===== config.mk =====
export PLATFORM = asap7
export DESIGN_NAME = imem_prefetch_buffer
export DESIGN_NICKNAME = d
export VERILOG_FILES = /design/src/rtl/imem_prefetch_buffer.sv
export SDC_FILE = /design/constraint.sdc
export NUM_CORES = 1
export LEC_CHECK = 0
export ABC_CLOCK_PERIOD_IN_PS = 560
export BUFFER_PORTS_ARGS = -buffer_cell BUFx2_ASAP7_75t_R
export CAP_MARGIN = 15
export CORE_MARGIN = 1.5
export CORE_UTILIZATION = 25
export CORNER = BC
export CTS_BUF_LIST = BUFx4_ASAP7_75t_R BUFx8_ASAP7_75t_R
export DETAILED_ROUTE_END_ITERATION = 10
export REMOVE_ABC_BUFFERS = 1
export SKIP_CTS_REPAIR_TIMING = 1
export SLEW_MARGIN = 10
export SYNTH_ARGS = -nofsm -noshare
export SYNTH_HDL_FRONTEND = slang
export SYNTH_SLANG_ARGS = --single-unit

===== constraint.sdc =====
# times in ps, capacitances in fF
create_clock -name clock -period 560 [get_ports clock]
set_clock_uncertainty 15 [all_clocks]
set_input_delay 112 -clock clock [delete_from_list [all_inputs] [get_ports clock]]
set_output_delay 112 -clock clock [all_outputs]
set_load 1 [all_outputs]

===== src/rtl/imem_prefetch_buffer.sv =====
`default_nettype none
// ============================================================================
// Module      : imem_prefetch_buffer
// Description : Sequential instruction prefetch queue between a variable-
//               latency instruction memory and the core's IF stage. Flushes on
//               redirect and discards stale in-flight responses.
//               Optional macro PREFETCH_BYPASS_EN forwards a response straight
//               to out_* when the queue is empty.
// Revision    : 1.0 - initial release
// ============================================================================
module imem_prefetch_buffer #(
    parameter int          DEPTH    = 4,
    parameter logic [31:0] RESET_PC = 32'h0040_0000
) (
    input  logic        clock,
    input  logic        reset,
    input  logic        redirect,
    input  logic [31:0] redirect_pc,
    input  logic        out_ready,
    output logic        out_valid,
    output logic [31:0] out_inst,
    output logic [31:0] out_pc,
    output logic        imem_req,
    output logic [31:0] imem_addr,
    input  logic        imem_ack,
    input  logic        imem_rvalid,
    input  logic [31:0] imem_rdata
);

    localparam int c_ptr_w = $clog2(DEPTH);
    localparam int c_cnt_w = c_ptr_w + 1;
    localparam int c_sum_w = c_cnt_w + 1;

    logic [31:0]        r_inst_mem [DEPTH];
    logic [31:0]        r_pc_mem   [DEPTH];
    logic [c_ptr_w-1:0] r_wr_ptr;
    logic [c_ptr_w-1:0] r_rd_ptr;
    logic [c_cnt_w-1:0] r_count;
    logic [c_cnt_w-1:0] r_outstanding;
    logic [c_cnt_w-1:0] r_drop_cnt;
    logic [31:0]        r_fetch_addr;
    logic [31:0]        r_resp_pc;

    logic [c_sum_w-1:0] w_credit_sum;
    logic               w_has_credit;
    logic               w_issue;
    logic               w_resp;
    logic               w_drop;
    logic               w_keep;
    logic               w_empty;
    logic               w_bypass;
    logic               w_bypass_take;
    logic               w_push;
    logic               w_pop;

    // Queued entries plus in-flight fetches never exceed DEPTH, so every
    // response that returns is guaranteed a free slot.
    assign w_credit_sum = c_sum_w'(r_count) + c_sum_w'(r_outstanding);
    assign w_has_credit = (w_credit_sum < c_sum_w'(DEPTH));

    assign imem_req  = !reset && !redirect && w_has_credit;
    assign imem_addr = r_fetch_addr;

    assign w_issue = imem_req && imem_ack;
    // A response with nothing outstanding is spurious and ignored outright.
    assign w_resp  = imem_rvalid && (r_outstanding != '0);
    assign w_drop  = w_resp && (r_drop_cnt != '0);
    assign w_keep  = w_resp && (r_drop_cnt == '0) && !redirect;
    assign w_empty = (r_count == '0);

`ifdef PREFETCH_BYPASS_EN
    assign w_bypass  = w_keep && w_empty;
    assign out_valid = !w_empty || w_bypass;
    assign out_inst  = !w_empty ? r_inst_mem[r_rd_ptr] :
                       (w_bypass ? imem_rdata : 32'b0);
    assign out_pc    = !w_empty ? r_pc_mem[r_rd_ptr] :
                       (w_bypass ? r_resp_pc : 32'b0);
`else
    assign w_bypass  = 1'b0;
    assign out_valid = !w_empty;
    assign out_inst  = !w_empty ? r_inst_mem[r_rd_ptr] : 32'b0;
    assign out_pc    = !w_empty ? r_pc_mem[r_rd_ptr]   : 32'b0;
`endif

    // A forwarded word the core takes immediately never enters the queue.
    assign w_bypass_take = w_bypass && out_ready;
    assign w_push        = w_keep && !w_bypass_take;
    assign w_pop         = !w_empty && out_ready && !redirect;

    always_ff @(posedge clock or posedge reset) begin
        if (reset) begin
            r_wr_ptr      <= '0;
            r_rd_ptr      <= '0;
            r_count       <= '0;
            r_outstanding <= '0;
            r_drop_cnt    <= '0;
            r_fetch_addr  <= RESET_PC;
            r_resp_pc     <= RESET_PC;
        end else if (redirect) begin
            // The response arriving this cycle is already stale, so it is
            // retired here rather than counted into drop_cnt.
            r_wr_ptr      <= '0;
            r_rd_ptr      <= '0;
            r_count       <= '0;
            r_outstanding <= r_outstanding - c_cnt_w'(w_resp);
            r_drop_cnt    <= r_outstanding - c_cnt_w'(w_resp);
            r_fetch_addr  <= redirect_pc;
            r_resp_pc     <= redirect_pc;
        end else begin
            if (w_issue) begin
                r_fetch_addr <= r_fetch_addr + 32'd4;
            end
            r_outstanding <= r_outstanding + c_cnt_w'(w_issue) - c_cnt_w'(w_resp);
            if (w_drop) begin
                r_drop_cnt <= r_drop_cnt - c_cnt_w'(1);
            end
            if (w_keep) begin
                r_resp_pc <= r_resp_pc + 32'd4;
            end
            if (w_push) begin
                r_wr_ptr <= r_wr_ptr + c_ptr_w'(1);
            end
            if (w_pop) begin
                r_rd_ptr <= r_rd_ptr + c_ptr_w'(1);
            end
            case ({w_push, w_pop})
                2'b10:   r_count <= r_count + c_cnt_w'(1);
                2'b01:   r_count <= r_count - c_cnt_w'(1);
                default: r_count <= r_count;
            endcase
        end
    end

    // Payload storage carries no reset; validity lives in r_count.
    always_ff @(posedge clock) begin
        if (w_push) begin
            r_inst_mem[r_wr_ptr] <= imem_rdata;
            r_pc_mem[r_wr_ptr]   <= r_resp_pc;
        end
    end

endmodule
`default_nettype wire


Yosys cells after proc, flatten, opt, wreduce, memory -nomap -nowiden
Memories as Yosys holds them, arrays and structs flattened.
Cells that the tools add are included.

cells by class
  add/sub/neg operators = 11
  $lt $le $gt $ge = 1
  equal/unequal tests = 2
  multiplexer cells = 17
  reduce and logical (&&, ||, !) cells = 21

operators by type and width
  operator                                                                       count
  32-bit 2-to-1 mux                                                              6
  32-bit by 3-bit adder with 32-bit output (second input constant)               2
  3-bit 2-to-1 mux                                                               4
  1-bit logical AND                                                              9
  3-bit nonzero test                                                             3
  2-bit 2-to-1 mux                                                               4
  2-bit nonzero test                                                             4
  3-bit zero test                                                                2
  3-bit case mux with 2 select lines                                             1
  3-bit by 1-bit subtractor with 3-bit output                                    2
  3-bit by 1-bit subtractor with 3-bit output (second input constant)            2
  2-bit by 1-bit adder with 2-bit output (second input constant)                 2
  3-bit by 3-bit adder with 4-bit output                                         1
  4-bit by 3-bit less-than comparator with 1-bit output (second input constant)  1
  3-bit by 1-bit adder with 3-bit output                                         1
  3-bit by 1-bit adder with 3-bit output (second input constant)                 1
  1-bit zero test                                                                3
  2-bit by 1-bit equality test with 1-bit output (second input constant)         1
  2-bit equality test (second input constant)                                    1
  1-bit 2-to-1 mux                                                               2

word-level totals
  register bits after elaboration = 77
  memory bits (writable) = 256
  output and inout port bits = 98
  logic and storage cells = 61
  memories = 2

memories
  memory      words  bits a word  rd ports  clocked after Yosys merged registers in  write ports  RTL line  source
  r_inst_mem  4      32           1         0                                        1            34        logic [31:0] r_inst_mem [DEPTH];
  r_pc_mem    4      32           1         0                                        1            35        logic [31:0] r_pc_mem [DEPTH];

Depth between registers and ports, before layout
Gate-level depths: netlist of run 1.

  depth in word-level cells = 7
  gate-level depth with buffers = 11

Worst setup path after synthesis of run 1
Ideal clock, no wire load.

  kind = input to register
  from = in reset
  to = reg r_outstanding[2]
  setup time = 14.7 ps
  data arrival time = 430.9 ps
  slack = 99.4 ps
  stages = 7
  buffers on the path = 0
  cells stage by stage = INVx1 > AND5x1 > AND2x2 > XNOR2x2 > OR2x2 > FAx1 > MAJx2

on the way
  word-level cells in the longest chain between the ends = 7

RTL lines
  element                                      RTL line  source
  from (decl)                                  16        input logic reset,
  1-bit zero test (no source line)             n/a
  1-bit logical AND (2 in a row)               61        assign imem_req = !reset && !redirect && w_has_credit;
  1-bit logical AND                            64        assign w_issue = imem_req && imem_ack;
  3-bit by 1-bit adder with 3-bit output       113       r_outstanding <= r_outstanding + c_cnt_w'(w_issue) - c_cnt_w'(w_resp);
  3-bit by 1-bit subtractor with 3-bit output  113
  3-bit 2-to-1 mux                             99        end else if (redirect) begin
  to (signal assigned)                         105       r_outstanding <= r_outstanding - c_cnt_w'(w_resp);
  to (signal assigned)                         113
  to (decl)                                    39        logic [c_cnt_w-1:0] r_outstanding;

No other way between the ends.
A chain may end at the register's enable or synchronous reset.

Final worst setup path of run 1
  from = reg r_rd_ptr[0]
  to = out out_pc[12]

on the way
  word-level cells in the longest chain between the ends = 2

RTL lines
  element                 RTL line  source
  from (decl)             37        logic [c_ptr_w-1:0] r_rd_ptr;
  from (signal assigned)  124       r_rd_ptr <= r_rd_ptr + c_ptr_w'(1);
  memory read 4 x 32 bit  n/a
  32-bit 2-to-1 mux       82        assign out_pc = !w_empty ? r_pc_mem[r_rd_ptr] : 32'b0;
  to (decl)               22        output logic [31:0] out_pc,

No other way between the ends.

==> results.yml, run 1 <==
routing:
  dr_total_vias: 17100
  wire_per_inst_um: 2.66
  routed_wl_um: 6200
  dr.pass1.iters: 4
  ant_nets: 0
  wl_m3_um: 3010
  vias_per_cell: 7.34
  m4_length_um: 545
  drt_iter0_drc: 336
  m2_length_um: 2490
  drc: 0
critical_path:
  critical_path.max_stage_delay_ps: 101
  reg2reg_depth: 6
  r2r_end: "r_outstanding[2]"
  critical_path_class: "flip-flop to output pin"
  r2r_start: "r_count[2]"
  reg2reg_slack_ps: 237
  cp.required_ps: 433
  critPathLaunchType: "flip-flop"
  worstPathCellList: "BUFx6f, NAND2x1, OA211x2, OA21x2, BUFx2"
  critPathArrivalTime_ps: 331
  critPathSlowestCell: "DFFASRHQNx1"
  endpoint_kind: "output pin"
  worstPathMaxFanout: 50
power_and_ir_drop:
  ir_drop_mv: 2.86
  power_density_nw_per_um2: 13100
  leakagePower_nw: 170
die:
  io_pins: 168
  start_util: 0.252
  die_width_um: 34.0
  dieArea_um2: 1160
  fp.dieH_um: 34.0
  rows: 114
  core-area_um2: 954
yosys:
  synth_area_leaders: "DFFHQNx1, DFFASRHQNx1, NAND2x1"
  syn_inst: 1847
  ys_seq_area_frac: 0.428
  yosysUniqueCellTypes: 36
  ys_warn_count: 1
  synth.top_cell.area_share: 0.310
  async_reset_ff_frac: 0.227
  yosysTopAreaCell: "DFFHQNx1"
  avgSynthCellArea_um2: 0.130
  synth_ff_type: "DFFHQNx1"
  synth_area_um2: 241
  synth-seq-cells: 331
hold_path:
  hp-start: "r_pc_mem[2][27]"
  holdPathStages: 1
  whs_endpoint: "r_pc_mem[2][27]"
  hp-class: "flip-flop to flip-flop"
global_routing:
  overflow: 0
  grt_pass1_vias: 15800
  grt_first_pass_wirelength_um: 9180
  track_usage: 0.0629
  grt_max_degree: 77
place:
  dpl_cell_area_um2: 256
  gp_congestion: 0.545
  hpwlAfterDp_um: 4210
  port_buffers: 167
  dp.cells: 2254
run_status:
  status: "finished clean"
job:
  maxCapViolCount: 0
clock_tree:
  clk_path_buf_depth: 3
  tritoncts: "done"
  cts_buffers: 43
  path_clk_slew_ps: 12
  cts_root_buf: "BUFx8"
  clock_latency_ps: 66
  htreeDepth: 2
  clkSinkCount: 331
sta:
  rsz0062_at_grt: "no"
  fmax_mhz: 2180
  final.min_clock_period_ps: 458
  slew_headroom: 0.255
  maxSlewViolCount: 0
  finalHoldViolations: 0
  tightest_slew_ps: 238
  setup_violations: 0
  post-route-period-util: 0.819
cells_and_area:
  nNetsFinal: 2085
  diodes: 0
  final_cell_mix: "DFFHQNx1, NAND2x1, INVx1"
  stdcell_count: 2330
  synthToLayoutAreaGrowth_pct: 11.1
  drive_gt1_frac: 0.380
  nFillCells: 4233
  final_common_cell: "DFFHQNx1"
  finalInstanceArea_um2: 267
-- worst max-delay path, delay by kind of cell, from the launching register on --
kind,cells,cell delay [ps]
compound gates,2,40
simple gates,1,24
flops,1,101
buf+inv,2,60
-- per-stage QoR --
step / setup TNS (ps) / total power, mW / utilization / worst slack [ps] / hold WS (ps)
6_report: 0 / 3.51 / 0.280 / 102 / 21.6
3_5_place_dp: 0 / 2.71 / 0.268 / 96.0 / 21.5
5_1_grt: 0 / 3.65 / 0.280 / 86.5 / 22.4
3_3_place_gp: 0 / 2.70 / 0.268 / 101 / 21.1
2_1_floorplan: -17887 / 2.48 / - / -274 / 20.5
4_1_cts: 0 / 3.55 / 0.280 / 108 / 21.9
-- state kept, by name (all words and copies together) (netlist names) --
signal         flops
imem_addr         31
r_wr_ptr           2
r_resp_pc         31
r_inst_mem       128
r_rd_ptr           2
r_pc_mem         128
r_outstanding      3
r_count            3
r_drop_cnt         3
-- per-layer routing --
| layer | part of all wire | global-route usage | vias to the layer above |
|---|---|---|---|
| M1 | - | - | 6435 |
| M2 | 0.40 | 0.146 | 9572 |
| M3 | 0.49 | 0.130 | 928 |
| M4 | 0.088 | 0.0186 | 162 |
| M5 | 0.025 | 0.0105 | 0 |
| M6 | 0 | 0 | 0 |
| M7 | 0 | 0 | - |
-- power by group --
| group | internal (mW) | switching, mW |
|---|---|---|
| registers | 1.22 | 0.179 |
| logic | 0.706 | 0.568 |
| clock network | 0.496 | 0.348 |
-- cell type report --
type,instances,area [um^2],area share
Sequential cell,331,103,0.386
Timing Repair Buffer,203,15.8,0.0593
Clock inverter,10,0.598,0.00224
Tap cell,286,8.34,0.0312
Multi-Input combinational cell,1178,117,0.439
Tie cell,75,3.28,0.0123
Inverter,181,7.95,0.0297
Clock buffer,66,10.8,0.0405
-- Yosys cell counts, types with 4 or more instances --
| cell | number |
|---|---|
| OA211x2 | 141 |
| DFFHQNx1 | 256 |
| NAND2x1 | 211 |
| OAI21x1 | 24 |
| XOR2x2 | 15 |
| OR4x1 | 21 |
| XNOR2x2 | 16 |
| BUFx2 | 117 |
| AND4x1 | 12 |
| BUFx6f | 5 |
| NOR2x1 | 79 |
| AO32x1 | 12 |
| OR5x1 | 10 |
| DFFASRHQNx1 | 75 |
| AO221x1 | 8 |
| AO21x1 | 173 |
| OR3x1 | 35 |
| AND2x2 | 158 |
| INVx1 | 181 |
| OA21x2 | 141 |
| AND5x1 | 10 |
| AND3x1 | 21 |
| BUFx3 | 31 |
| AOI21x1 | 57 |
| OR2x2 | 13 |
| AO22x1 | 4 |
-- worst max-delay path by stage --
| stage | from | endpoint | slack (ps) |
|---|---|---|---|
| after floorplan | r_rd_ptr[0] | out_inst[0] | -274 |
| after global placement | redirect | r_outstanding[2] | 101 |
| after detailed placement | redirect | r_outstanding[2] | 96 |
| after CTS | r_rd_ptr[0] | out_inst[21] | 108 |
| after global routing | r_rd_ptr[0] | out_pc[12] | 86 |
| final | r_rd_ptr[0] | out_pc[12] | 102 |
-- cells by family (layout without fill, tap and decap cells) --
group	Yosys count	count (layout)	synth area share
adders and majority gates	4	4	0.00279
and+or+nand+nor	578	578	0.217
buffers and inverters	337	460	0.0841
xor gates and xnor gates	31	31	0.0207
AOI/OAI and AO/OA	565	565	0.247
other	1	75	0.000182
DFF	331	331	0.428
(Power assumes the default switching activity.)
==> run 2: changes to the inputs <==
--- a/config.mk
+++ b/config.mk
@@ -5,7 +5,7 @@
 export SDC_FILE = /design/constraint.sdc
 export NUM_CORES = 1
 export LEC_CHECK = 0
-export ABC_CLOCK_PERIOD_IN_PS = 560
+export ABC_CLOCK_PERIOD_IN_PS = 475
 export BUFFER_PORTS_ARGS = -buffer_cell BUFx2_ASAP7_75t_R
 export CAP_MARGIN = 15
 export CORE_MARGIN = 1.5
==> constraint.sdc (replaced) <==
# times in ps, capacitances in fF
create_clock -name clock -period 475 [get_ports clock]
set_clock_uncertainty 15 [all_clocks]
set_input_delay 95 -clock clock [delete_from_list [all_inputs] [get_ports clock]]
set_output_delay 95 -clock clock [all_outputs]
set_load 1 [all_outputs]
==> results.yml, run 2 (same netlist as run 1, synthesis figures left out) <==
run_status:
  status: "finished clean"
critical_path:
  critPathSlowestCell: "DFFASRHQNx1"
  worstPathCellList: "BUFx3, BUFx6f, NAND2x1, OA211x2, OA21x2, BUFx2"
  critPathArrivalTime_ps: 295
  reg2reg_depth: 6
  crit_family: "buffers and inverters"
  critical_path_class: "flip-flop to output pin"
  cp.required_ps: 365
  critical_path.max_stage_delay_ps: 43
  crit_cells: 6
  endpoint_kind: "output pin"
  critPathLaunchType: "flip-flop"
  r2r_start: "r_count[2]"
  worstPathMaxFanout: 65
  r2r_end: "r_outstanding[2]"
  worst-path-buf-inv: 3
  reg2reg_slack_ps: 153
global_routing:
  track_usage: 0.0618
  grt_pass1_vias: 15600
  overflow: 0
  grt_max_degree: 77
  grt_first_pass_wirelength_um: 9020
sta:
  slew_headroom: 0.419
  tightest_slew_ps: 186
  setup_ws_ps: 69.9
  final.min_clock_period_ps: 405
  rsz0062_at_grt: "no"
  hold-worst-slack_ps: 21.5
  setup_violations: 0
  fmax_mhz: 2470
  post-route-period-util: 0.853
  finalHoldViolations: 0
  tns_ps: 0
  maxSlewViolCount: 0
cells_and_area:
  final_common_cell: "DFFHQNx1"
  diodes: 0
  synthToLayoutAreaGrowth_pct: 10.9
  top_regs: "r_inst_mem (128), r_pc_mem (128)"
  nNetsFinal: 2082
  drive_gt1_frac: 0.379
  stdcell_count: 2327
  final_cell_mix: "DFFHQNx1, NAND2x1, INVx1"
  nFillCells: 4227
hold_path:
  whs_endpoint: "r_pc_mem[0][18]"
  holdPathStages: 1
  hp-start: "r_pc_mem[0][18]"
  hp-class: "flip-flop to flip-flop"
place:
  gp_congestion: 0.536
  dp.cells: 2253
  port_buffers: 167
  hpwlAfterDp_um: 4150
  dp_slack_ps: 98.3
power_and_ir_drop:
  p_comb_frac: 0.368
  power_switching_mw: 1.28
  p_seq_frac: 0.399
  swShare: 0.312
  ir_drop_mv: 3.84
  power_density_nw_per_um2: 15400
  p_int_mw: 2.82
  leakagePower_nw: 169
  pwr-share-clk: 0.233
die:
  dieArea_um2: 1160
  core-area_um2: 954
  io_pins: 168
  rows: 114
  fp.dieH_um: 34.0
  die_width_um: 34.0
  start_util: 0.252
clock_tree:
  htreeDepth: 2
  clkSinkCount: 331
  clock_latency_ps: 65
  path_clk_slew_ps: 12
  cts_buffers: 41
  cts_root_buf: "BUFx8"
  tritoncts: "done"
  clk_path_buf_depth: 3
routing:
  dr_total_vias: 16900
  drc: 0
  vias_per_cell: 7.28
  drt_iter0_drc: 367
  wire_per_inst_um: 2.64
  dr.pass1.iters: 4
  routed_wl_um: 6130
  ant_nets: 0
job:
  maxCapViolCount: 0
-- run 2: changes by cell type in the layout (fill, tap and decap cells not counted), sizes merged --
cell  before  now
INV      191  188
-- run 2: area by class of cell --
type / count / area [um^2] / area share
Tie cell: 75 / 3.28 / 0.0123
Timing Repair Buffer: 202 / 15.8 / 0.0591
Multi-Input combinational cell: 1178 / 117 / 0.440
Sequential cell: 331 / 103 / 0.386
Clock inverter: 7 / 0.452 / 0.00169
Inverter: 181 / 7.95 / 0.0298
Clock buffer: 67 / 10.5 / 0.0393
Tap cell: 286 / 8.34 / 0.0313
-- run 2: through the flow --
step / total power, mW / utilization / area (um^2)
6_report: 4.11 / 0.280 / 267
3_5_place_dp: 3.20 / 0.268 / 256
5_1_grt: 4.26 / 0.280 / 267
3_3_place_gp: 3.18 / 0.268 / 256
2_1_floorplan: 2.90 / - / 231
4_1_cts: 4.15 / 0.280 / 267
-- run 2: worst max path at each step --
stage | to | start | slack, ps
floorplan | out_inst[0] | r_rd_ptr[0] | -342
global placement | r_outstanding[2] | redirect | 95
detailed placement | r_outstanding[2] | redirect | 98
CTS | out_pc[19] | r_rd_ptr[1] | 71
global route | out_inst[4] | r_rd_ptr[0] | 55
finish | out_inst[4] | r_rd_ptr[0] | 70
-- run 2: per-layer routing --
layer  vias up  share of wire  routed length [um]  track usage
M1        6429              -                   -            -
M7           -              0                   0            0
M5           4          0.040                 244       0.0167
M3         906           0.47                2890        0.123
M4         170          0.095                 580       0.0205
M2        9436           0.39                2420        0.142
M6           0              0                   0            0
-- run 2: power groups by stage --
| stage | clock network, mW | logic (mW) | registers [mW] |
|---|---|---|---|
| global route | 1.01 | 1.60 | 1.65 |
| global placement | 0 | 1.52 | 1.66 |
| floorplan | 0 | 1.18 | 1.72 |
| detailed placement | 0 | 1.53 | 1.67 |
| CTS | 0.971 | 1.54 | 1.64 |
| finish | 0.958 | 1.51 | 1.64 |
==> run 3: changes to the inputs <==
--- a/config.mk
+++ b/config.mk
@@ -5,7 +5,7 @@
 export SDC_FILE = /design/constraint.sdc
 export NUM_CORES = 1
 export LEC_CHECK = 0
-export ABC_CLOCK_PERIOD_IN_PS = 475
+export ABC_CLOCK_PERIOD_IN_PS = 465
 export BUFFER_PORTS_ARGS = -buffer_cell BUFx2_ASAP7_75t_R
 export CAP_MARGIN = 15
 export CORE_MARGIN = 1.5
==> constraint.sdc (replaced) <==
# times in ps, capacitances in fF
create_clock -name clock -period 465 [get_ports clock]
set_clock_uncertainty 15 [all_clocks]
set_input_delay 93 -clock clock [delete_from_list [all_inputs] [get_ports clock]]
set_output_delay 93 -clock clock [all_outputs]
set_load 1 [all_outputs]
==> results.yml, run 3 (same netlist as run 1, synthesis figures left out) <==
global_routing:
  grt_first_pass_wirelength_um: 8880
  grt_pass1_vias: 15300
  track_usage: 0.0608
  overflow: 0
  grt_max_degree: 76
sta:
  rsz0062_at_grt: "no"
  tns_ps: 0
  finalHoldViolations: 0
  setup_violations: 0
  post-route-period-util: 0.895
  slew_headroom: 0.295
  fmax_mhz: 2400
  final.min_clock_period_ps: 416
  maxSlewViolCount: 0
  tightest_slew_ps: 226
clock_tree:
  path_clk_slew_ps: 11
  cts_root_buf: "BUFx8"
  clkSinkCount: 331
  tritoncts: "done"
  clk_path_buf_depth: 3
  clock_latency_ps: 66
  cts_buffers: 43
  htreeDepth: 2
cells_and_area:
  finalInstanceArea_um2: 267
  final_cell_mix: "DFFHQNx1, NAND2x1, INVx1"
  top_regs: "r_inst_mem (128), r_pc_mem (128)"
  nNetsFinal: 2085
  drive_gt1_frac: 0.381
  synthToLayoutAreaGrowth_pct: 11.0
  final_common_cell: "DFFHQNx1"
  diodes: 0
critical_path:
  critPathLaunchType: "flip-flop"
  reg2reg_depth: 4
  cp.required_ps: 357
  r2r_start: "r_outstanding[0]"
  critical_path_class: "flip-flop to output pin"
  reg2reg_slack_ps: 151
  r2r_end: "r_inst_mem[3][22]"
  worstPathMaxFanout: 42
  endpoint_kind: "output pin"
  critPathArrivalTime_ps: 308
place:
  dpl_cell_area_um2: 256
  port_buffers: 167
  gp_congestion: 0.527
  hpwlAfterDp_um: 4130
die:
  dieArea_um2: 1160
  start_util: 0.252
  rows: 114
  core-area_um2: 954
  io_pins: 168
  fp.dieH_um: 34.0
  die_width_um: 34.0
routing:
  m2_length_um: 2340
  drt_iter0_drc: 357
  wire_per_inst_um: 2.58
  wl_m3_um: 2880
  m4_length_um: 583
  dr.pass1.iters: 4
  dr_total_vias: 16900
  ant_nets: 0
  routed_wl_um: 6030
  drc: 0
  vias_per_cell: 7.24
hold_path:
  hp-class: "flip-flop to flip-flop"
  holdPathStages: 1
  hp-start: "r_pc_mem[0][24]"
  whs_endpoint: "r_pc_mem[0][24]"
power_and_ir_drop:
  ir_drop_mv: 3.82
  power_density_nw_per_um2: 15700
  leakagePower_nw: 169
  p_total_mw: 4.19
run_status:
  status: "finished clean"
job:
  maxCapViolCount: 0
run 3: cell types whose count changed in the layout (fill, tap and decap cells not counted):
cell	change
INVx2	+3
INVx4	+3
BUFx8	-1
BUFx6f	+1
run 3: routing by layer:
metal | vias up | track usage
M7 | - | 0
M6 | 0 | 0
M5 | 4 | 0.0158
M4 | 176 | 0.0210
M3 | 903 | 0.122
M2 | 9359 | 0.137
M1 | 6438 | -
run 3: layout make-up:
class                      count  area [um^2]
clock inverter                13        0.889
clock buffer                  66         10.3
multi-input combinational   1178          117
fill                        4193          687
tap                          286         8.34
sequential                   331          103
inverter                     181         7.95
timing repair buffer         203         15.9
tie                           75         3.28
run 3: report_power, final:
| part | total (mW) | switching, mW | leakage [nW] | internal (mW) |
|---|---|---|---|---|
| Combinational | 1.53 | 0.683 | 113 | 0.843 |
| Sequential | 1.68 | 0.211 | 47.2 | 1.47 |
| Clock | 0.989 | 0.419 | 9.32 | 0.570 |
run 3: per-stage QoR:
stage	hold WS (ps)	std cells	setup WS [ps]	utilization
final	21.5	2333	49.0	0.280
after global routing	21.2	2333	39.1	0.280
after CTS	21.2	2333	54.8	0.280
after detailed placement	21.5	2254	110	0.268
after global placement	21.1	2254	114	0.268
after floorplan	20.5	1765	-350	-
run 3: worst max-delay path by stage:
stage / start / slack [ps] / end
final: r_rd_ptr[0] / 49 / out_pc[22]
after global routing: r_rd_ptr[0] / 39 / out_pc[22]
after CTS: r_rd_ptr[0] / 55 / out_pc[26]
after detailed placement: imem_rvalid / 110 / r_inst_mem[3][29]
after global placement: imem_rvalid / 114 / r_inst_mem[3][23]
after floorplan: r_rd_ptr[0] / -350 / out_inst[0]
run 3: critical path: stages, from the launching register on:
cell,delay [ps]
DFFASRHQNx1,82
BUFx3,47
NAND2x1,26
OA211x2,23
OA21x2,18
BUFx2,14
